The PDK used here is ASAP7 with modified .lib files: the timing, capacitance and power values were changed, while the .lef, .gds and wire RC files are unchanged. All results below are for the modified .lib, and differ from what the original PDK gives.

<file path="src/rtl/reg_sched_pkg.sv">
// reg_sched_pkg
// Shared types and defaults for the register access scheduler.
//   state_t      : scheduler FSM states (IDLE, ACCESS, DONE)
//   DEF_*        : default requester count, register count, address and data widths
//   REG_WRITE_N  : level of a per-register write strobe when writing
//   idx_width()  : width needed to hold a requester index (at least 1 bit)
package reg_sched_pkg;

  localparam int DEF_NREQ = 2;
  localparam int DEF_NREG = 4;
  localparam int DEF_AW   = 2;
  localparam int DEF_W    = 16;

  localparam logic REG_WRITE_N = 1'b0;

  typedef enum logic [1:0] {
    IDLE   = 2'd0,
    ACCESS = 2'd1,
    DONE   = 2'd2
  } state_t;

  function automatic int idx_width(input int n);
    return (n > 1) ? $clog2(n) : 1;
  endfunction

endpackage

</file>
<file path="src/rtl/reg_access_sched_rr_pick.sv">
// rr_pick
// Combinational winner select for the register access scheduler.
// Configuration macro: REG_SCHED_FIXED_PRIO_EN
//   undefined : round-robin, first requester at or after ptr wins (with wrap)
//   defined   : fixed priority, lowest index wins; no ptr port
// Ports:
//   req   in  NREQ  request vector
//   ptr   in  IW    round-robin start position (round-robin build only)
//   idx   out IW    index of the winning requester
//   valid out 1     at least one request is pending
module rr_pick
  import reg_sched_pkg::*;
#(
  parameter int NREQ = DEF_NREQ,
  parameter int IW   = idx_width(NREQ)
) (
  input  logic [NREQ-1:0] req,
`ifndef REG_SCHED_FIXED_PRIO_EN
  input  logic [IW-1:0]   ptr,
`endif
  output logic [IW-1:0]   idx,
  output logic            valid
);

`ifdef REG_SCHED_FIXED_PRIO_EN

  // Scan from the top down so the lowest set index is the last one written.
  always_comb begin
    idx   = '0;
    valid = 1'b0;
    for (int i = NREQ - 1; i >= 0; i--) begin
      if (req[i]) begin
        idx   = IW'(i);
        valid = 1'b1;
      end
    end
  end

`else

  logic [NREQ-1:0] rot;
  int              off;

  // Rotate the request vector so position 0 is the requester at ptr, find the
  // closest set bit, then map the offset back to an absolute index.
  always_comb begin
    rot   = NREQ'({req, req} >> ptr);
    valid = 1'b0;
    off   = 0;
    for (int j = NREQ - 1; j >= 0; j--) begin
      if (rot[j]) begin
        valid = 1'b1;
        off   = j;
      end
    end
    idx = IW'((int'(ptr) + off) % NREQ);
  end

`endif

endmodule

</file>
<file path="src/rtl/reg_access_sched.sv">
// reg_access_sched
// Shares a bank of registers between NREQ requesters. Each transaction takes
// IDLE -> ACCESS -> DONE; every output is driven straight from a flop.
// Configuration macro: REG_SCHED_FIXED_PRIO_EN (fixed priority instead of
// round-robin; the pointer register is then absent).
// Ports:
//   CLK        in   clock, rising edge
//   CLR        in   asynchronous reset, active high
//   req        in   NREQ     per-requester request, held until done
//   req_we     in   NREQ     1 = write, 0 = read
//   req_addr   in   NREQ*AW  register address, slice i for requester i
//   req_wdata  in   NREQ*W   write data, slice i for requester i
//   gnt        out  NREQ     one-hot grant during the access cycle
//   done       out  NREQ     one-cycle completion pulse
//   rdata      out  W        last read result
//   busy       out  1        high whenever not IDLE
//   reg_rw_n   out  NREG     per-register write strobe, low = write
//   reg_ea     out  NREG     per-register read enable onto reg_qa
//   reg_d      out  W        write data to the bank
//   reg_qa     in   W        shared read bus from the bank
module reg_access_sched
  import reg_sched_pkg::*;
#(
  parameter int NREQ = DEF_NREQ,
  parameter int NREG = DEF_NREG,
  parameter int AW   = DEF_AW,
  parameter int W    = DEF_W
) (
  input  logic              CLK,
  input  logic              CLR,
  input  logic [NREQ-1:0]   req,
  input  logic [NREQ-1:0]   req_we,
  input  logic [NREQ*AW-1:0] req_addr,
  input  logic [NREQ*W-1:0] req_wdata,
  output logic [NREQ-1:0]   gnt,
  output logic [NREQ-1:0]   done,
  output logic [W-1:0]      rdata,
  output logic              busy,
  output logic [NREG-1:0]   reg_rw_n,
  output logic [NREG-1:0]   reg_ea,
  output logic [W-1:0]      reg_d,
  input  logic [W-1:0]      reg_qa
);

  localparam int IW = idx_width(NREQ);

  state_t          state;
  logic [IW-1:0]   idx_q;
  logic            we_q;
  logic [AW-1:0]   addr_q;

  logic [IW-1:0]   win_idx;
  logic            win_valid;
  logic            win_we;
  logic [AW-1:0]   win_addr;
  logic [W-1:0]    win_wdata;
  logic [NREG-1:0] hot;

`ifndef REG_SCHED_FIXED_PRIO_EN
  logic [IW-1:0]   ptr;
`endif

  rr_pick #(
    .NREQ (NREQ),
    .IW   (IW)
  ) u_pick (
    .req   (req),
`ifndef REG_SCHED_FIXED_PRIO_EN
    .ptr   (ptr),
`endif
    .idx   (win_idx),
    .valid (win_valid)
  );

  assign win_we    = req_we[win_idx];
  assign win_addr  = req_addr[win_idx*AW +: AW];
  assign win_wdata = req_wdata[win_idx*W +: W];

  // One-hot register select for the winner; an address at or beyond NREG
  // matches no bit, so no strobe fires for it.
  always_comb begin
    hot = '0;
    for (int r = 0; r < NREG; r++) begin
      hot[r] = (int'(win_addr) == r);
    end
  end

  // Strobes and grant are loaded on the edge that enters ACCESS so they are
  // valid for exactly that cycle; the edge leaving ACCESS clears them and
  // raises done, so the bank write and the read capture share that edge.
  always_ff @(posedge CLK or posedge CLR) begin
    if (CLR) begin
      state    <= IDLE;
      idx_q    <= '0;
      we_q     <= 1'b0;
      addr_q   <= '0;
      rdata    <= '0;
      reg_d    <= '0;
      reg_rw_n <= {NREG{~REG_WRITE_N}};
      reg_ea   <= '0;
      gnt      <= '0;
      done     <= '0;
      busy     <= 1'b0;
`ifndef REG_SCHED_FIXED_PRIO_EN
      ptr      <= '0;
`endif
    end else begin
      case (state)
        IDLE: begin
          if (win_valid) begin
            idx_q  <= win_idx;
            we_q   <= win_we;
            addr_q <= win_addr;
            gnt    <= NREQ'(1) << win_idx;
            busy   <= 1'b1;
            if (win_we) begin
              for (int r = 0; r < NREG; r++) begin
                reg_rw_n[r] <= hot[r] ? REG_WRITE_N : ~REG_WRITE_N;
              end
              reg_d <= win_wdata;
            end else begin
              reg_ea <= hot;
            end
            state <= ACCESS;
          end
        end
        ACCESS: begin
          gnt      <= '0;
          reg_rw_n <= {NREG{~REG_WRITE_N}};
          reg_ea   <= '0;
          done     <= NREQ'(1) << idx_q;
          if (!we_q) begin
            // Nothing drives the bus for an unmapped address, so report zero.
            rdata <= (int'(addr_q) < NREG) ? reg_qa : '0;
          end
          state <= DONE;
        end
        DONE: begin
          done <= '0;
          busy <= 1'b0;
`ifndef REG_SCHED_FIXED_PRIO_EN
          ptr  <= (int'(idx_q) == NREQ - 1) ? '0 : idx_q + 1'b1;
`endif
          state <= IDLE;
        end
        default: begin
          state <= IDLE;
        end
      endcase
    end
  end

endmodule

</file>
<file path="config.mk">
export PLATFORM = asap7
export DESIGN_NAME = reg_access_sched
export DESIGN_NICKNAME = d
export VERILOG_FILES = /design/src/rtl/reg_sched_pkg.sv /design/src/rtl/reg_access_sched_rr_pick.sv /design/src/rtl/reg_access_sched.sv
export SDC_FILE = /design/constraint.sdc
export NUM_CORES = 1
export LEC_CHECK = 0
export BUFFER_PORTS_ARGS = -buffer_cell BUFx2_ASAP7_75t_R
export CAP_MARGIN = 10
export CORE_MARGIN = 1
export CORE_UTILIZATION = 47
export CORNER = TC
export CTS_CLUSTER_DIAMETER = 50
export DETAILED_ROUTE_END_ITERATION = 8
export PLACE_DENSITY_LB_ADDON = 0.12
export REMOVE_ABC_BUFFERS = 1
export SYNTH_ARGS = -nofsm -noshare
export SYNTH_HDL_FRONTEND = slang
export SYNTH_SLANG_ARGS = --single-unit
export TC_NLDM_LIB_FILES = /design/modified/asap7sc7p5t_AO_RVT_TT_nldm_211120.lib /design/modified/asap7sc7p5t_INVBUF_RVT_TT_nldm_220122.lib /design/modified/asap7sc7p5t_OA_RVT_TT_nldm_211120.lib /design/modified/asap7sc7p5t_SIMPLE_RVT_TT_nldm_211120.lib /design/modified/asap7sc7p5t_SEQ_RVT_TT_nldm_220123.lib
</file>
<file path="constraint.sdc">
# times in ps, capacitances in fF
create_clock -name CLK -period 400 [get_ports CLK]
set_input_delay 40 -clock CLK [delete_from_list [all_inputs] [get_ports CLK]]
set_output_delay 40 -clock CLK [all_outputs]
set_load 5 [all_outputs]
</file>
<file path="asap7_excerpts/config.mk">
# From asap7/config.mk (excerpt)
# The design's config.mk overrides what is set with ?=.
export DONT_USE_CELLS          = *x1p*_ASAP7* *xp*_ASAP7*
export DONT_USE_CELLS          += SDF* ICG*
export PLACE_DENSITY ?= 0.60
export MIN_ROUTING_LAYER       ?= M2
export MIN_CLK_ROUTING_LAYER   ?= M4
export MAX_ROUTING_LAYER       ?= M7
</file>
<file path="asap7_excerpts/tech.lef">
# From asap7/lef/asap7_tech_1x_201209.lef (excerpt)
LAYER M2
  TYPE ROUTING ;
  DIRECTION HORIZONTAL ;
  WIDTH 0.018 ;
  PITCH 0.045 0.036 ;
END M2
LAYER M3
  TYPE ROUTING ;
  DIRECTION VERTICAL ;
  PITCH 0.036 ;
  WIDTH 0.018 ;
END M3
LAYER M4
  TYPE ROUTING ;
  DIRECTION HORIZONTAL ;
  PITCH 0.048 ;
  WIDTH 0.024 ;
END M4
LAYER M5
  TYPE ROUTING ;
  DIRECTION VERTICAL ;
  PITCH 0.048 ;
  WIDTH 0.024 ;
END M5
LAYER M6
  TYPE ROUTING ;
  DIRECTION HORIZONTAL ;
  PITCH 0.064 ;
  WIDTH 0.032 ;
END M6
LAYER M7
  TYPE ROUTING ;
  DIRECTION VERTICAL ;
  PITCH 0.064 ;
  WIDTH 0.032 ;
  TYPE ROUTING ;
  DIRECTION VERTICAL ;
END M7
# From asap7/lef/asap7sc7p5t_28_R_1x_220121a.lef (excerpt)
SITE asap7sc7p5t
  CLASS CORE ;
  SIZE 0.054 BY 0.270 ;
END asap7sc7p5t
</file>
<file path="asap7_excerpts/setRC.tcl">
# From asap7/setRC.tcl (excerpt)
# kohm/um and fF/um, for estimates until the routed wires are extracted.
set_layer_rc -layer M2 -resistance 4.62311E-02 -capacitance 1.84542E-01
set_layer_rc -layer M3 -resistance 3.63251E-02 -capacitance 1.53955E-01
set_layer_rc -layer M4 -resistance 2.03083E-02 -capacitance 1.89434E-01
set_layer_rc -layer M5 -resistance 1.93005E-02 -capacitance 1.71593E-01
set_layer_rc -layer M6 -resistance 1.18619E-02 -capacitance 1.76146E-01
set_layer_rc -layer M7 -resistance 1.25311E-02 -capacitance 1.47030E-01
set_wire_rc -signal -resistance 3.23151E-02 -capacitance 1.73323E-01
set_wire_rc -clock -resistance 5.13971E-02 -capacitance 1.44549E-01
</file>
<file path="asap7_excerpts/modified/cells.lib">
/* Modified .lib (not the original ASAP7 values) */
/* An excerpt, not the whole library; the values are the modified ones that the flow read. It holds,
   for a selection of cell families, the type with the most total area after synthesis of run 1.
   Some cells of the worst setup path after layout of run 1 are included. Delay tables are given for
   some arcs of that path, cut to the rows and columns near its slews and loads. The other tables
   are samples, cut to their first index points. Units and nominal conditions, the same in each
   file, are given once. Other cells, attributes and tables are omitted. */
/* /design/modified/asap7sc7p5t_AO_RVT_TT_nldm_211120.lib (modified) */
library (asap7sc7p5t_AO_RVT_TT_nldm_211120) {
  delay_model : table_lookup;
  capacitive_load_unit (1,ff);
  leakage_power_unit : "1pW";
  time_unit : "1ps";
  voltage_unit : "1V";
  nom_voltage : 0.7;
  lu_table_template (delay_template_7x7_x1) {
    variable_1 : input_net_transition;
    variable_2 : total_output_net_capacitance;
  }
  power_lut_template (power_template_7x7_x1) {
    variable_1 : input_transition_time;
    variable_2 : total_output_net_capacitance;
  }
  cell (AO21x1_ASAP7_75t_R) {
    area : 0.08748;
    leakage_power () {
      value : 150.453;
    }
    pin (Y) {
      direction : output;
      function : "(A1 * A2) + (B)";
      timing () {
        related_pin : "A1";
        timing_sense : positive_unate;
        timing_type : combinational;
        cell_rise (delay_template_7x7_x1) {
          index_1 ("5, 10");
          index_2 ("0.72, 1.44");
          values ( \
            "27.0939, 32.4117", \
            "28.8942, 34.2094" \
          );
        }
      }
      internal_power () {
        related_pin : "B";
        when : "(!A1 * !A2)";
        rise_power (power_template_7x7_x1) {
          index_1 ("5, 10");
          index_2 ("0.72, 1.44");
          values ( \
            "0.0929862, 0.0967159", \
            "0.089159, 0.092678" \
          );
        }
      }
    }
    pin (A1) {
      direction : input;
      capacitance : 0.600507;
      rise_capacitance : 0.600507;
      fall_capacitance : 0.591277;
    }
    pin (A2) {
      direction : input;
      capacitance : 0.615622;
      rise_capacitance : 0.615622;
      fall_capacitance : 0.615179;
    }
    pin (B) {
      direction : input;
      capacitance : 0.616396;
      rise_capacitance : 0.609671;
      fall_capacitance : 0.616396;
    }
  }
}
/* /design/modified/asap7sc7p5t_INVBUF_RVT_TT_nldm_220122.lib (modified) */
library (asap7sc7p5t_INVBUF_RVT_TT_nldm_211120) {
  lu_table_template (delay_template_7x7_x1) {
    variable_1 : input_net_transition;
    variable_2 : total_output_net_capacitance;
  }
  cell (BUFx2_ASAP7_75t_R) {
    area : 0.0729;
    pin (Y) {
      direction : output;
      function : "A";
      timing () {
        related_pin : "A";
        timing_sense : positive_unate;
        timing_type : combinational;
        cell_rise (delay_template_7x7_x1) {
          index_1 ("5, 10, 20, 40");
          index_2 ("1.44, 2.88");
          values ( \
            "26.2228, 31.3569", \
            "28.9754, 34.0016", \
            "33.9778, 39.038", \
            "42.2725, 47.4912" \
          );
        }
      }
    }
    pin (A) {
      direction : input;
      capacitance : 0.59305;
      rise_capacitance : 0.59305;
      fall_capacitance : 0.592995;
    }
  }
  cell (BUFx6f_ASAP7_75t_R) {
    area : 0.1458;
    leakage_power () {
      value : 708.041;
    }
    pin (Y) {
      direction : output;
      function : "A";
    }
    pin (A) {
      direction : input;
      capacitance : 1.33519;
      rise_capacitance : 1.33388;
      fall_capacitance : 1.33519;
    }
  }
  cell (INVx1_ASAP7_75t_R) {
    area : 0.04374;
    leakage_power () {
      value : 80.8309;
    }
    pin (Y) {
      direction : output;
      function : "!A";
    }
    pin (A) {
      direction : input;
      capacitance : 0.799707;
      rise_capacitance : 0.799707;
      fall_capacitance : 0.799345;
    }
  }
  cell (INVx3_ASAP7_75t_R) {
    area : 0.0729;
    pin (Y) {
      direction : output;
      function : "!A";
      timing () {
        related_pin : "A";
        timing_sense : negative_unate;
        timing_type : combinational;
        cell_fall (delay_template_7x7_x1) {
          index_1 ("40, 80, 160");
          index_2 ("1.44, 2.88, 5.76, 11.52");
          values ( \
            "18.0967, 24.1067, 33.1836, 46.7429", \
            "23.3686, 31.7472, 44.3733, 63.1217", \
            "29.9683, 41.3803, 58.8184, 85.0533" \
          );
        }
      }
    }
    pin (A) {
      direction : input;
      capacitance : 2.27925;
      rise_capacitance : 2.2778;
      fall_capacitance : 2.27925;
    }
  }
}
/* /design/modified/asap7sc7p5t_OA_RVT_TT_nldm_211120.lib (modified) */
library (asap7sc7p5t_OA_RVT_TT_nldm_211120) {
  lu_table_template (delay_template_7x7_x1) {
    variable_1 : input_net_transition;
    variable_2 : total_output_net_capacitance;
  }
  power_lut_template (power_template_7x7_x1) {
    variable_1 : input_transition_time;
    variable_2 : total_output_net_capacitance;
  }
  cell (OA21x2_ASAP7_75t_R) {
    area : 0.10206;
    leakage_power () {
      value : 300.519;
    }
    pin (Y) {
      direction : output;
      function : "(A1 * B) + (A2 * B)";
      timing () {
        related_pin : "A2";
        timing_sense : positive_unate;
        timing_type : combinational;
        cell_rise (delay_template_7x7_x1) {
          index_1 ("40, 80, 160, 320");
          index_2 ("1.44, 2.88");
          values ( \
            "26.803, 30.1102", \
            "33.0193, 36.3517", \
            "41.3585, 44.8763", \
            "52.0986, 56.0234" \
          );
        }
      }
      internal_power () {
        related_pin : "B";
        when : "(!A1 * A2)";
        rise_power (power_template_7x7_x1) {
          index_1 ("5, 10, 20");
          index_2 ("1.44, 2.88, 5.76");
          values ( \
            "0.164767, 0.172729, 0.180807", \
            "0.161254, 0.168976, 0.177261", \
            "0.157284, 0.16086, 0.169858" \
          );
        }
      }
    }
    pin (A1) {
      direction : input;
      capacitance : 0.643433;
      rise_capacitance : 0.634688;
      fall_capacitance : 0.643433;
    }
    pin (A2) {
      direction : input;
      capacitance : 0.678474;
      rise_capacitance : 0.677352;
      fall_capacitance : 0.678474;
    }
    pin (B) {
      direction : input;
      capacitance : 0.664279;
      rise_capacitance : 0.664279;
      fall_capacitance : 0.655529;
    }
  }
}
/* /design/modified/asap7sc7p5t_SIMPLE_RVT_TT_nldm_211120.lib (modified) */
library (asap7sc7p5t_SIMPLE_RVT_TT_nldm_211120) {
  lu_table_template (delay_template_7x7_x1) {
    variable_1 : input_net_transition;
    variable_2 : total_output_net_capacitance;
  }
  cell (AND2x2_ASAP7_75t_R) {
    area : 0.08748;
    leakage_power () {
      value : 316.048;
    }
    pin (Y) {
      direction : output;
      function : "(A * B)";
    }
    pin (A) {
      direction : input;
      capacitance : 0.473659;
      rise_capacitance : 0.473659;
      fall_capacitance : 0.460701;
    }
    pin (B) {
      direction : input;
      capacitance : 0.515796;
      rise_capacitance : 0.515504;
      fall_capacitance : 0.515796;
    }
  }
  cell (AND2x4_ASAP7_75t_R) {
    area : 0.1458;
    pin (Y) {
      direction : output;
      function : "(A * B)";
      timing () {
        related_pin : "A";
        timing_sense : positive_unate;
        timing_type : combinational;
        cell_fall (delay_template_7x7_x1) {
          index_1 ("40, 80");
          index_2 ("11.52, 23.04");
          values ( \
            "47.0808, 58.5776", \
            "58.9333, 70.616" \
          );
        }
      }
    }
    pin (A) {
      direction : input;
      capacitance : 1.00236;
      rise_capacitance : 1.00236;
      fall_capacitance : 0.980137;
    }
    pin (B) {
      direction : input;
      capacitance : 0.966689;
      rise_capacitance : 0.965741;
      fall_capacitance : 0.966689;
    }
  }
  cell (MAJx3_ASAP7_75t_R) {
    area : 0.1458;
    leakage_power () {
      value : 455.954;
    }
    pin (Y) {
      direction : output;
      function : "(A * B) + (A * C) + (B * C)";
      timing () {
        related_pin : "A";
        timing_sense : positive_unate;
        timing_type : combinational;
        cell_rise (delay_template_7x7_x1) {
          index_1 ("5, 10, 20");
          index_2 ("1.44, 2.88");
          values ( \
            "23.8783, 26.9312", \
            "25.3411, 28.3905", \
            "28.6055, 31.6448" \
          );
        }
      }
    }
    pin (A) {
      direction : input;
      capacitance : 0.585078;
      rise_capacitance : 0.585078;
      fall_capacitance : 0.584755;
    }
    pin (B) {
      direction : input;
      capacitance : 1.10624;
      rise_capacitance : 1.09666;
      fall_capacitance : 1.10624;
    }
    pin (C) {
      direction : input;
      capacitance : 0.939361;
      rise_capacitance : 0.939361;
      fall_capacitance : 0.937999;
    }
  }
  cell (NAND2x1_ASAP7_75t_R) {
    area : 0.08748;
    leakage_power () {
      value : 165.136;
    }
    pin (Y) {
      direction : output;
      function : "(!A) + (!B)";
      timing () {
        related_pin : "B";
        timing_sense : negative_unate;
        timing_type : combinational;
        cell_rise (delay_template_7x7_x1) {
          index_1 ("20, 40, 80");
          index_2 ("11.52, 23.04");
          values ( \
            "55.9451, 100.42", \
            "63.3098, 108.067", \
            "77.8011, 122.137" \
          );
        }
      }
    }
    pin (A) {
      direction : input;
      capacitance : 1.17832;
      rise_capacitance : 1.17832;
      fall_capacitance : 1.13523;
    }
    pin (B) {
      direction : input;
      capacitance : 1.17849;
      rise_capacitance : 1.17672;
      fall_capacitance : 1.17849;
    }
  }
  cell (NOR2x1_ASAP7_75t_R) {
    area : 0.08748;
    leakage_power () {
      value : 123.915;
    }
    pin (Y) {
      direction : output;
      function : "(!A * !B)";
      timing () {
        related_pin : "A";
        timing_sense : negative_unate;
        timing_type : combinational;
        cell_rise (delay_template_7x7_x1) {
          index_1 ("5, 10, 20");
          index_2 ("0.72, 1.44");
          values ( \
            "15.0038, 19.5394", \
            "17.4345, 22.0059", \
            "21.2938, 26.3806" \
          );
        }
      }
    }
    pin (A) {
      direction : input;
      capacitance : 1.0314;
      rise_capacitance : 0.992655;
      fall_capacitance : 1.0314;
    }
    pin (B) {
      direction : input;
      capacitance : 1.0477;
      rise_capacitance : 1.0477;
      fall_capacitance : 1.04515;
    }
  }
  cell (OR3x1_ASAP7_75t_R) {
    area : 0.08748;
    leakage_power () {
      value : 124.471;
    }
    pin (Y) {
      direction : output;
      function : "(A) + (B) + (C)";
      timing () {
        related_pin : "A";
        timing_sense : positive_unate;
        timing_type : combinational;
        cell_rise (delay_template_7x7_x1) {
          index_1 ("5, 10");
          index_2 ("0.72, 1.44, 2.88");
          values ( \
            "17.2961, 21.2745, 28.8349", \
            "19.4745, 23.4454, 31.0177" \
          );
        }
      }
    }
    pin (A) {
      direction : input;
      capacitance : 0.591509;
      rise_capacitance : 0.591509;
      fall_capacitance : 0.589412;
    }
    pin (B) {
      direction : input;
      capacitance : 0.553062;
      rise_capacitance : 0.541743;
      fall_capacitance : 0.553062;
    }
    pin (C) {
      direction : input;
      capacitance : 0.553348;
      rise_capacitance : 0.540973;
      fall_capacitance : 0.553348;
    }
  }
  cell (TIEHIx1_ASAP7_75t_R) {
    area : 0.04374;
    leakage_power () {
      value : 1.63091;
    }
    pin (H) {
      direction : output;
      function : "1";
    }
  }
}
/* /design/modified/asap7sc7p5t_SEQ_RVT_TT_nldm_220123.lib (modified) */
library (asap7sc7p5t_SEQ_RVT_TT_nldm_220123) {
  lu_table_template (delay_template_7x7) {
    variable_1 : input_net_transition;
    variable_2 : total_output_net_capacitance;
  }
  power_lut_template (passive_power_template_7x1) {
    variable_1 : input_transition_time;
  }
  cell (DFFASRHQNx1_ASAP7_75t_R) {
    area : 0.37908;
    leakage_power () {
      value : 447.26;
    }
    pin (QN) {
      direction : output;
      function : "IQN";
      timing () {
        related_pin : "CLK";
        timing_sense : non_unate;
        timing_type : rising_edge;
        cell_rise (delay_template_7x7) {
          index_1 ("40, 80, 160");
          index_2 ("1.44, 2.88, 5.76");
          values ( \
            "102.04, 115.015, 136.458", \
            "114.052, 127.027, 148.47", \
            "130.368, 143.343, 164.789" \
          );
        }
      }
    }
    pin (CLK) {
      direction : input;
      capacitance : 0.486044;
      rise_capacitance : 0.486044;
      fall_capacitance : 0.484151;
      internal_power () {
        when : "(!D * !RESETN * !SETN * !QN)";
        rise_power (passive_power_template_7x1) {
          index_1 ("5, 10, 20");
          values ( \
            "0.245653, 0.242979, 0.23849" \
          );
        }
      }
    }
    pin (D) {
      direction : input;
      capacitance : 0.589763;
      rise_capacitance : 0.589763;
      fall_capacitance : 0.586693;
    }
    pin (RESETN) {
      direction : input;
      capacitance : 0.776779;
      rise_capacitance : 0.776779;
      fall_capacitance : 0.77419;
    }
    pin (SETN) {
      direction : input;
      capacitance : 1.13342;
      rise_capacitance : 1.1311;
      fall_capacitance : 1.13342;
    }
    ff (IQN,IQNN) {
      clear : "!SETN";
      clocked_on : "CLK";
      next_state : "!D";
      preset : "!RESETN";
    }
  }
}
</file>
Results with the modified .lib:
# == Use of the excerpt's cells after synthesis of run 1 ==
# synth_cells_by_type
cell,count,area_um2
DFFASRHQNx1,50,18.954
OA21x2,40,4.082
AO21x1,46,4.024
INVx1,52,2.274
NAND2x1,25,2.187
AND2x2,21,1.837
BUFx6f,5,0.729
OR3x1,6,0.525
NOR2x1,5,0.437
BUFx2,5,0.364
AND2x4,1,0.146
INVx3,2,0.146
MAJx3,1,0.146
TIEHIx1,1,0.044
other types (12),24,3.062
total,284,38.958

# == Cell delays on the worst setup path of the routed design of run 1 ==
# Loads are pin plus wire capacitance. Wire resistance can move a delay away from a plain table lookup.
# layout_launch
path_type,register to register
launch_clk_at_ps,92.9
# layout_path_arcs
cell,arc,edge_in_out,wire_delay_in_ps,input_transition_ps,load_fF,cell_delay_ps,t_out_ps
DFFASRHQNx1,CLK -> QN,rise -> rise,0.0,67.6,4.29,133.6,226.6
INVx3,A -> Y,rise -> fall,0.3,80.2,3.87,35.9,262.8
AND2x4,A -> Y,fall -> fall,0.3,43.4,17.38,51.9,315.1
NAND2x1,B -> Y,fall -> rise,1.0,45.6,13.88,71.9,388.0
OA21x2,A2 -> Y,rise -> rise,5.4,136.2,0.78,37.3,430.7
BUFx2,A -> Y,rise -> rise,0.1,11.6,0.97,28.1,458.8
# layout_path_end
arrival_ps,458.9
t_required_ps,470.0
slack_ps,11.0

Results with the modified .lib:
==> impl_metrics.toml, run 1 <==
[setup_path]
end_kind = "register"
critPathKind = "register to register"
arrival_ps = 459
critPathTopFamily = "flip-flops"
cp_slowest_stage_delay_ps = 134
critical_path_buf_inv_count = 2
slowest_stage = "DFFASRHQNx1"
worstPathMaxFanout = 21
start_kind = "register"
required_ps = 470
cp_cell_sequence = "INVx3 -> AND2x4 -> NAND2x1 -> OA21x2 -> BUFx2"

[sta]
fmax_mhz = 2571
hold_violations = 0
tightest_slew_ps = 138.3
setup-violations-final = 0
grt_setup_unrepaired = "no"
timing.hold.ws_ps = 7.244
period_needed_ps = 389.0
finalCritPeriodShare = 0.9724
skew_ps = 8.635
finalWorstSetupSlack_ps = 11.04
slew-limit-headroom = 0.5680
slew_viol_final = 0

[route]
via_count = 3336
route.detailed.drc = 0
m2_length_um = 314
drt_iter0_drc = 73
wl_m4_um = 94
ant_nets = 0
dr_wl_m3_um = 427
vias_per_cell = 5.654
first_pass_iters = 4
wirelength_um = 883
routedWlPerCell_um = 1.497
top_layer = "M5"

[clock_tree]
cts_buffers = 5
tritoncts = "done"
cts.htree.levels = 2
clk_latency_ps = 93
cts_sinks = 50
cts_max_path_buffers = 2
clockRootBuffer = "BUFx2"
cts.reportedPaths.clkPinSlew_ps = 72

[synthesis]
synth_comb_area_leader = "compound AO/OA/AOI/OAI gates"
yosysUniqueCellTypes = 26
yosys.area_share.simple = 0.1411
syn_inst = 284
ys.warnings.count = 1
synth.avg_cell_area_um2 = 0.1372
synth_seq_cells = 50
async_flop_share = 1.000
ys_seq_area_frac = 0.4865
synth_top_flop_cell = "DFFASRHQNx1"
synth_area_um2 = 38.96
synth_compound_area_frac = 0.2582
synth-xor-area-share = 0
synthAdderAreaFrac = 0.007111

[finish]
drive_gt1_frac = 0.5324
insertedDiodeCount = 0
postLayoutCellArea_um2 = 56.60
fillCellCount = 448
fin_nets = 581
stdcell_count = 590
area_growth_pct = 45.28

[placed_design]
place_area_um2 = 49.63
place_ws_ps = 16.26
gpl.final_weighted_congestion = 0.5360
place_hpwl_um = 613.6
port_buffers = 102
dpl.cell_count = 495

[power]
ir_worst_vdd_mv = 3.673
p_leak_nw = 64.92
power.density_nw_per_um2 = 16510

[grt]
grt_remaining_overflow = 0
grt_pass1_wl_mm = 1.459
gr-usage-all-layers = 0.08988
grt_start_max_net_pins = 29
grt_pass1_vias = 3362

[outcome]
status = "completed"

[floorplan]
coreArea_um2 = 80.83
die_x_um = 11.10
io_pins = 103
die_y_um = 11.10
rows = 33
dieArea_um2 = 123.3
start_util = 0.4820

[worst_hold_path]
hp-class = "input pin to register"

[run]
max-cap-violations = 0
[area by class of cell]
type,count,area [um^2],share of cell area
Timing Repair Buffer,198,14.67,0.2591
Clock buffer,7,0.5103,0.009016
Sequential cell,50,18.95,0.3349
Tie cell,50,2.187,0.03864
Tap cell,66,1.925,0.03400
Multi-Input combinational cell,164,15.83,0.2798
Clock inverter,1,0.07290,0.001288
Inverter,54,2.449,0.04328
[cells in the final DEF, fill, tap and decap left out]
cell type,netlist,final
INVx1,52,51
OAI21x1,6,6
TIEHIx1,1,50
BUFx4f,0,1
OA21x2,40,40
AND3x1,1,1
OA211x2,2,2
BUFx6f,5,1
BUFx2,5,195
AO221x1,1,1
MAJx2,1,1
AOI21x1,1,1
BUFx3,4,8
OAI22x1,2,2
AND2x2,21,21
OR2x2,2,2
OR4x1,1,1
DFFASRHQNx1,50,50
INVx3,2,4
AO211x2,2,2
AND2x4,1,1
AO21x1,46,46
MAJx3,1,1
OR3x1,6,6
NAND2x1,25,25
NOR2x1,5,5
[cell families (layout without fill, tap and decap cells)]
logic type | count (synthesis) | count (layout)
compound gates | 100 | 100
flops | 50 | 50
fa+ha+maj | 2 | 2
buf+inv | 69 | 260
other cells | 1 | 50
simple gates | 62 | 62
[final timing paths]
kind,slack [ps],cells past startpoint,start,to
setup / recovery,11,5,state[0]$_DFFE_PP0P_,rdata[1]$_DFFE_PP0P_
hold / removal,7,5,req_addr[2],reg_ea[3]$_DFFE_PP0P_
setup reg to reg,11,5,state[0]$_DFFE_PP0P_,rdata[1]$_DFFE_PP0P_
hold reg to reg,86,1,done[0]$_DFFE_PP0P_,done[0]$_DFFE_PP0P_
max in group asynchronous,228,5,CLR,ptr$_DFFE_PP0P_
min in group asynchronous,13,4,CLR,reg_d[3]$_DFFE_PP0P_
[worst reg2reg max path: stages, from the launching register on]
cell	delay (ps)
DFFASRHQNx1	134
INVx3	36
AND2x4	52
NAND2x1	73
OA21x2	43
BUFx2	28
[where the power goes]
part,internal (W),switching (W)
Clock,0.0000141,0.0000483
Sequential,0.000235,0.0000524
Combinational,0.000244,0.000341
Total,0.000493,0.000441
[state kept, by name, summed over array words and instances, names as in the netlist]
register  flops
reg_d        16
idx_q         1
reg_ea        4
ptr           1
rdata        16
done          2
gnt           2
busy          1
reg_rw_n      4
we_q          1
state         2
[metal layers]
metal | GRT usage | vias to the layer above
M5 | 0.03174 | 0
M1 | - | 1328
M6 | 0 | 0
M7 | 0 | -
M3 | 0.1855 | 205
M4 | 0.03449 | 58
M2 | 0.1877 | 1745
[cells in the mapped netlist (2+ instances only)]
cell,count,area share
NOR2x1,5,0.011
OR3x1,6,0.013
BUFx6f,5,0.019
OAI21x1,6,0.018
AO211x2,2,0.012
OAI22x1,2,0.0075
AO21x1,46,0.10
BUFx2,5,0.0094
AND2x2,21,0.047
OR2x2,2,0.0045
INVx1,52,0.058
OA211x2,2,0.0060
OA21x2,40,0.10
INVx3,2,0.0037
DFFASRHQNx1,50,0.49
BUFx3,4,0.0090
NAND2x1,25,0.056
[repair_timing]
item                                   4_1_cts  5_1_grt
setup buffers                                1        0
gates resized for setup                      0        1
hold buffers                                85        1
cloned                                       0        0
endpoints found under the hold margin       58        1
setup endpoints to repair                   13        2
[stage by stage]
step | setup TNS (ps) | util | power, W
after global routing | 0 | 0.7002 | 0.0009726
after detailed placement | 0 | 0.6140 | 0.0008297
after floorplan | -663.3 | - | 0.0007167
final | 0 | 0.7002 | 0.0009347
after CTS | 0 | 0.6990 | 0.0009356
after global placement | 0 | 0.6140 | 0.0008265
Note: power is estimated with default switching activity, not from simulation.
==> inputs of run 2 (changes only) <==
==> constraint.sdc (replaced) <==
# times in ps, capacitances in fF
create_clock -name CLK -period 400 [get_ports CLK]
set_input_delay 120 -clock CLK [delete_from_list [all_inputs] [get_ports CLK]]
set_output_delay 120 -clock CLK [all_outputs]
set_load 5 [all_outputs]
Results with the modified .lib:
==> run 2 against run 1 <==
Net effect:
- critical path depth decreased by 3
- clock-buffer cell count decreased by 1
- first-iteration DRC count decreased by 21%
- critical endpoint is now gnt[1]
- the run now ends with negative setup slack unresolved
- global-route usage decreased by 0.66 points
- sequential power decreased by 2%
- flip-flop and latch count unchanged
- register-to-register slack improved by 2 ps
- highest routed layer unchanged
- sequential share of layout area increased by 1.3 points
==> impl_metrics.toml, run 2 (synthesis results as in run 1) <==
[route]
wirelength_um = 838
routedWlPerCell_um = 1.543
first_pass_iters = 3
vias_per_cell = 5.781
route.detailed.drc = 0
via_count = 3139
drt_iter0_drc = 58
top_layer = "M5"
dr_wl_m3_um = 384
wl_m4_um = 94
m2_length_um = 307
ant_nets = 0

[setup_path]
end_kind = "output pin"
required_ps = 280
worstPathMaxFanout = 2
arrival_ps = 291
critPathKind = "register to output pin"
start_kind = "register"

[worst_hold_path]
hp-class = "input pin to register"

[placed_design]
gpl.final_weighted_congestion = 0.5335
dpl.cell_count = 498
place_ws_ps = -3.895
place_hpwl_um = 625.4
port_buffers = 102

[sta]
grt_setup_unrepaired = "yes"
finalCritPeriodShare = 1.027
tightest_slew_ps = 134.9
timing.hold.ws_ps = 19.87
hold_violations = 0
slew-limit-headroom = 0.5784
period_needed_ps = 411.0
finalWorstSetupSlack_ps = -10.98
skew_ps = 9.477
fmax_mhz = 2433
slew_viol_final = 0
setup-violations-final = 43
setup_tns_ps = -173.5

[clock_tree]
cts_max_path_buffers = 2
holdBufCountCts = 0
cts.htree.levels = 2
cts_buffers = 5
cts.reportedPaths.clkPinSlew_ps = 76
clk_latency_ps = 94
clockRootBuffer = "BUFx2"
tritoncts = "done"
cts_sinks = 50

[finish]
stdcell_count = 543
area_growth_pct = 39.93
utilization = 0.6744
biggestRegsByFlops = "rdata x16, reg_d x16"
fin_nets = 534
drive_gt1_frac = 0.4864
layout_commonest_cell = "BUFx3"
most-common-layout-cells = "91 x BUFx3, 63 x BUFx2, 51 x INVx1, 50 x DFFASRHQNx1, 50 x TIEHIx1"
insertedDiodeCount = 0

[floorplan]
rows = 33
dieArea_um2 = 123.3
die_y_um = 11.10
start_util = 0.4820
io_pins = 103
coreArea_um2 = 80.83
die_x_um = 11.10

[power]
ir_worst_vdd_mv = 4.427
power.density_nw_per_um2 = 17850
p_leak_nw = 65.92

[grt]
grt_pass1_vias = 3037
grt_remaining_overflow = 0
grt_pass1_wl_mm = 1.342
grt_start_max_net_pins = 25
gr-usage-all-layers = 0.08325

[run]
max-cap-violations = 0

[outcome]
status = "finished with violations"
violations = "negative setup slack"
-- run 2: critical path: stages (launching register included) --
cell         delay, ps
DFFASRHQNx1        122
INVx1               30
BUFx3               45
-- run 2: path summary, 6_finish.rpt --
| path | from | to | slack (ps) | cells after the start |
|---|---|---|---|---|
| worst min register to register | reg_ea[0]$_DFFE_PP0P_ | reg_ea[0]$_DFFE_PP0P_ | 108 | 2 |
| max in group asynchronous | CLR | rdata[10]$_DFFE_PP0P_ | 222 | 3 |
| worst min-delay path | reg_qa[13] | rdata[13]$_DFFE_PP0P_ | 20 | 2 |
| min in group asynchronous | CLR | reg_d[1]$_DFFE_PP0P_ | 35 | 2 |
| worst max register to register | state[0]$_DFFE_PP0P_ | reg_ea[1]$_DFFE_PP0P_ | 13 | 5 |
| worst max-delay path | gnt[1]$_DFFE_PP0P_ | gnt[1] | -11 | 2 |
-- run 2: area by class of cell --
class                           instances  area [um^2]
Tap cell                               66        1.925
Inverter                               54        2.449
Clock inverter                          2       0.1458
Timing Repair Buffer                  151        12.55
Sequential cell                        50        18.95
Fill cell                             440        26.32
Multi-Input combinational cell        164        15.86
Tie cell                               50        2.187
Clock buffer                            6       0.4374
-- run 2: timing repair --
action	in CTS	in global routing
endpoints found under the setup margin	47	63
endpoints found under the hold margin	0	0
resized for setup	45	1
setup buffers	29	8
-- run 2: power by group --
group | internal [W] | switching [W]
Clock | 0.0000135 | 0.0000508
Combinational | 0.000277 | 0.000351
Sequential | 0.000235 | 0.0000452
-- run 2: stage by stage --
stage	power, W	instance area (um^2)
3_5_place_dp	0.0008341	50.01
5_1_grt	0.001009	54.51
2_1_floorplan	0.0007167	39.40
3_3_place_gp	0.0008302	50.01
4_1_cts	0.0009630	53.79
6_report	0.0009729	54.51
-- run 2: per-layer routing --
layer | track usage | up-vias
M7 | 0 | -
M6 | 0 | 0
M5 | 0.03208 | 0
M4 | 0.02989 | 53
M3 | 0.1590 | 196
M2 | 0.1887 | 1656
M1 | - | 1234
==> inputs of run 3 (changes only) <==
--- a/config.mk
+++ b/config.mk
@@ -5,13 +5,15 @@
 export SDC_FILE = /design/constraint.sdc
 export NUM_CORES = 1
 export LEC_CHECK = 0
-export BUFFER_PORTS_ARGS = -buffer_cell BUFx2_ASAP7_75t_R
 export CAP_MARGIN = 10
+export CELL_PAD_IN_SITES_DETAIL_PLACEMENT = 1
+export CELL_PAD_IN_SITES_GLOBAL_PLACEMENT = 1
 export CORE_MARGIN = 1
-export CORE_UTILIZATION = 47
+export CORE_UTILIZATION = 44
 export CORNER = TC
 export CTS_CLUSTER_DIAMETER = 50
 export DETAILED_ROUTE_END_ITERATION = 8
+export DONT_BUFFER_PORTS = 1
 export PLACE_DENSITY_LB_ADDON = 0.12
 export REMOVE_ABC_BUFFERS = 1
 export SYNTH_ARGS = -nofsm -noshare
Results with the modified .lib:
==> run 3 against run 2 <==
Net effect:
- the run now ends clean
- clock skew up 1.8 ps
- sequential share of layout area up 5.4 points
- flip-flop and latch count is the same
- sequential power rose by 7.1%
- register-to-register slack barely moved
- clock power increased by 1%
- utilization down 12 points
- global-route usage shrank 0.58 points
==> impl_metrics.toml, run 3 (synthesis results as in run 1) <==
[placed_design]
port_buffers = 0
place_hpwl_um = 605.6
gpl.final_weighted_congestion = 0.5400
dpl.cell_count = 396

[sta]
skew_ps = 11.27
slew-limit-headroom = 0.5718
period_needed_ps = 393.2
hold_violations = 0
grt_setup_unrepaired = "yes"
slew_viol_final = 0
setup-violations-final = 0
tightest_slew_ps = 137.0
fmax_mhz = 2543
setup_tns_ps = 0
finalCritPeriodShare = 0.9831

[worst_hold_path]
min_from = "reg_qa[6]"
hold_path_depth = 2
hp-class = "input pin to register"

[setup_path]
start_kind = "register"
regToRegSetupSlack_ps = 15
cp.depth = 1
r2r-start = "ptr$_DFFE_PP0P_"
cp_slowest_stage_delay_ps = 127
slowest_stage = "DFFASRHQNx1"
critPathKind = "register to output pin"
critical_path_buf_inv_count = 1
critPathLaunch = "reg_d[10]$_DFFE_PP0P_"
reg2regPathDepth = 7
required_ps = 280
cp_cell_sequence = "INVx2"
arrival_ps = 273
end_kind = "output pin"
critPathTopFamily = "flip-flops"
worstPathMaxFanout = 2

[finish]
utilization = 0.5507
area_growth_pct = 21.22
biggestRegsByFlops = "rdata x16, reg_d x16"
multi_input_area_um2 = 15.83
fillCellCount = 634
most-common-layout-cells = "50 x DFFASRHQNx1, 50 x TIEHIx1, 46 x AO21x1, 45 x INVx2, 40 x OA21x2"
insertedDiodeCount = 0
stdcell_count = 447
fin_nets = 436
regArea_um2 = 18.95
drive_gt1_frac = 0.4723

[clock_tree]
cts_max_path_buffers = 2
cts.reportedPaths.clkPinSlew_ps = 80
cts_sinks = 50
tritoncts = "done"
clk_latency_ps = 97
cts.htree.levels = 2
cts_buffers = 5
clockRootBuffer = "BUFx2"

[route]
top_layer = "M5"
dr_wl_m3_um = 368
wirelength_um = 823
route.detailed.drc = 0
vias_per_cell = 6.210
wl_m4_um = 86
via_count = 2776
routedWlPerCell_um = 1.841
drt_iter0_drc = 46
ant_nets = 0
first_pass_iters = 3
m2_length_um = 311

[outcome]
status = "completed"

[floorplan]
io_pins = 103
start_util = 0.4543
rows = 34
die_y_um = 11.41
coreArea_um2 = 85.76
dieArea_um2 = 130.2
die_x_um = 11.41

[grt]
grt_start_max_net_pins = 27
gr-usage-all-layers = 0.07742
grt_remaining_overflow = 0
grt_pass1_wl_mm = 1.335
grt_pass1_vias = 2684

[power]
power.density_nw_per_um2 = 18980
ir_worst_vdd_mv = 4.321
p_leak_nw = 51.41

[run]
max-cap-violations = 0
==> run 3: metal layers <==
metal / up-vias / global-route usage
M2: 1499 / 0.1743
M5: 0 / 0.03389
M6: 0 / 0
M4: 55 / 0.03216
M7: - / 0
M3: 184 / 0.1427
M1: 1038 / -
==> run 3: layout make-up <==
cell class,count,area share
Clock buffer,5,0.007718
Clock inverter,3,0.004940
Inverter,54,0.06576
Multi-Input combinational cell,164,0.3353
Sequential cell,50,0.4014
Tap cell,68,0.04199
Tie cell,50,0.04631
Timing Repair Buffer,53,0.09663
==> run 3: power breakdown <==
| part | leakage [nW] | internal (W) | total, W | switching [W] |
|---|---|---|---|---|
| logic | 36.2 | 0.000208 | 0.000532 | 0.000324 |
| clock network | 0.994 | 0.0000130 | 0.0000651 | 0.0000521 |
| registers | 14.2 | 0.000235 | 0.000300 | 0.0000646 |
| total | 51.4 | 0.000456 | 0.000896 | 0.000440 |
==> run 3: through the flow <==
| stage | cell area [um^2] | power, W | setup WS (ps) | hold slack (ps) |
|---|---|---|---|---|
| final | 47.22 | 0.0008963 | 6.754 | 16.71 |
| after global routing | 47.22 | 0.0009325 | -9.246 | 9.201 |
| after CTS | 45.87 | 0.0008753 | 0.2681 | 14.76 |
| after detailed placement | 42.40 | 0.0007740 | 15.57 | 89.70 |
| after global placement | 42.40 | 0.0007696 | 28.26 | 88.53 |
| after floorplan | 39.40 | 0.0007167 | -105.2 | 85.67 |
==> run 3: path summary, 6_finish.rpt <==
path,end
worst max register to register,reg_d[5]$_DFFE_PP0P_
worst max-delay path,reg_d[10]
worst min-delay path,rdata[6]$_DFFE_PP0P_
worst min register to register,reg_d[13]$_DFFE_PP0P_
max in group asynchronous,ptr$_DFFE_PP0P_
min in group asynchronous,reg_d[7]$_DFFE_PP0P_
==> run 3: worst register-to-register path: cells and delay by family, from the launching register on <==
family	cells	stage delay [ps]
buffers and inverters	2	98
and+or+nand+nor	2	55
AOI/OAI and AO/OA	3	86
DFF	1	125
==> run 3: timing repair <==
item | CTS | global route
setup endpoints to repair | 36 | 53
hold buffers | 17 | 0
setup buffers | 14 | 12
gates resized for setup | 28 | 19
hold endpoints to repair | 30 | 0
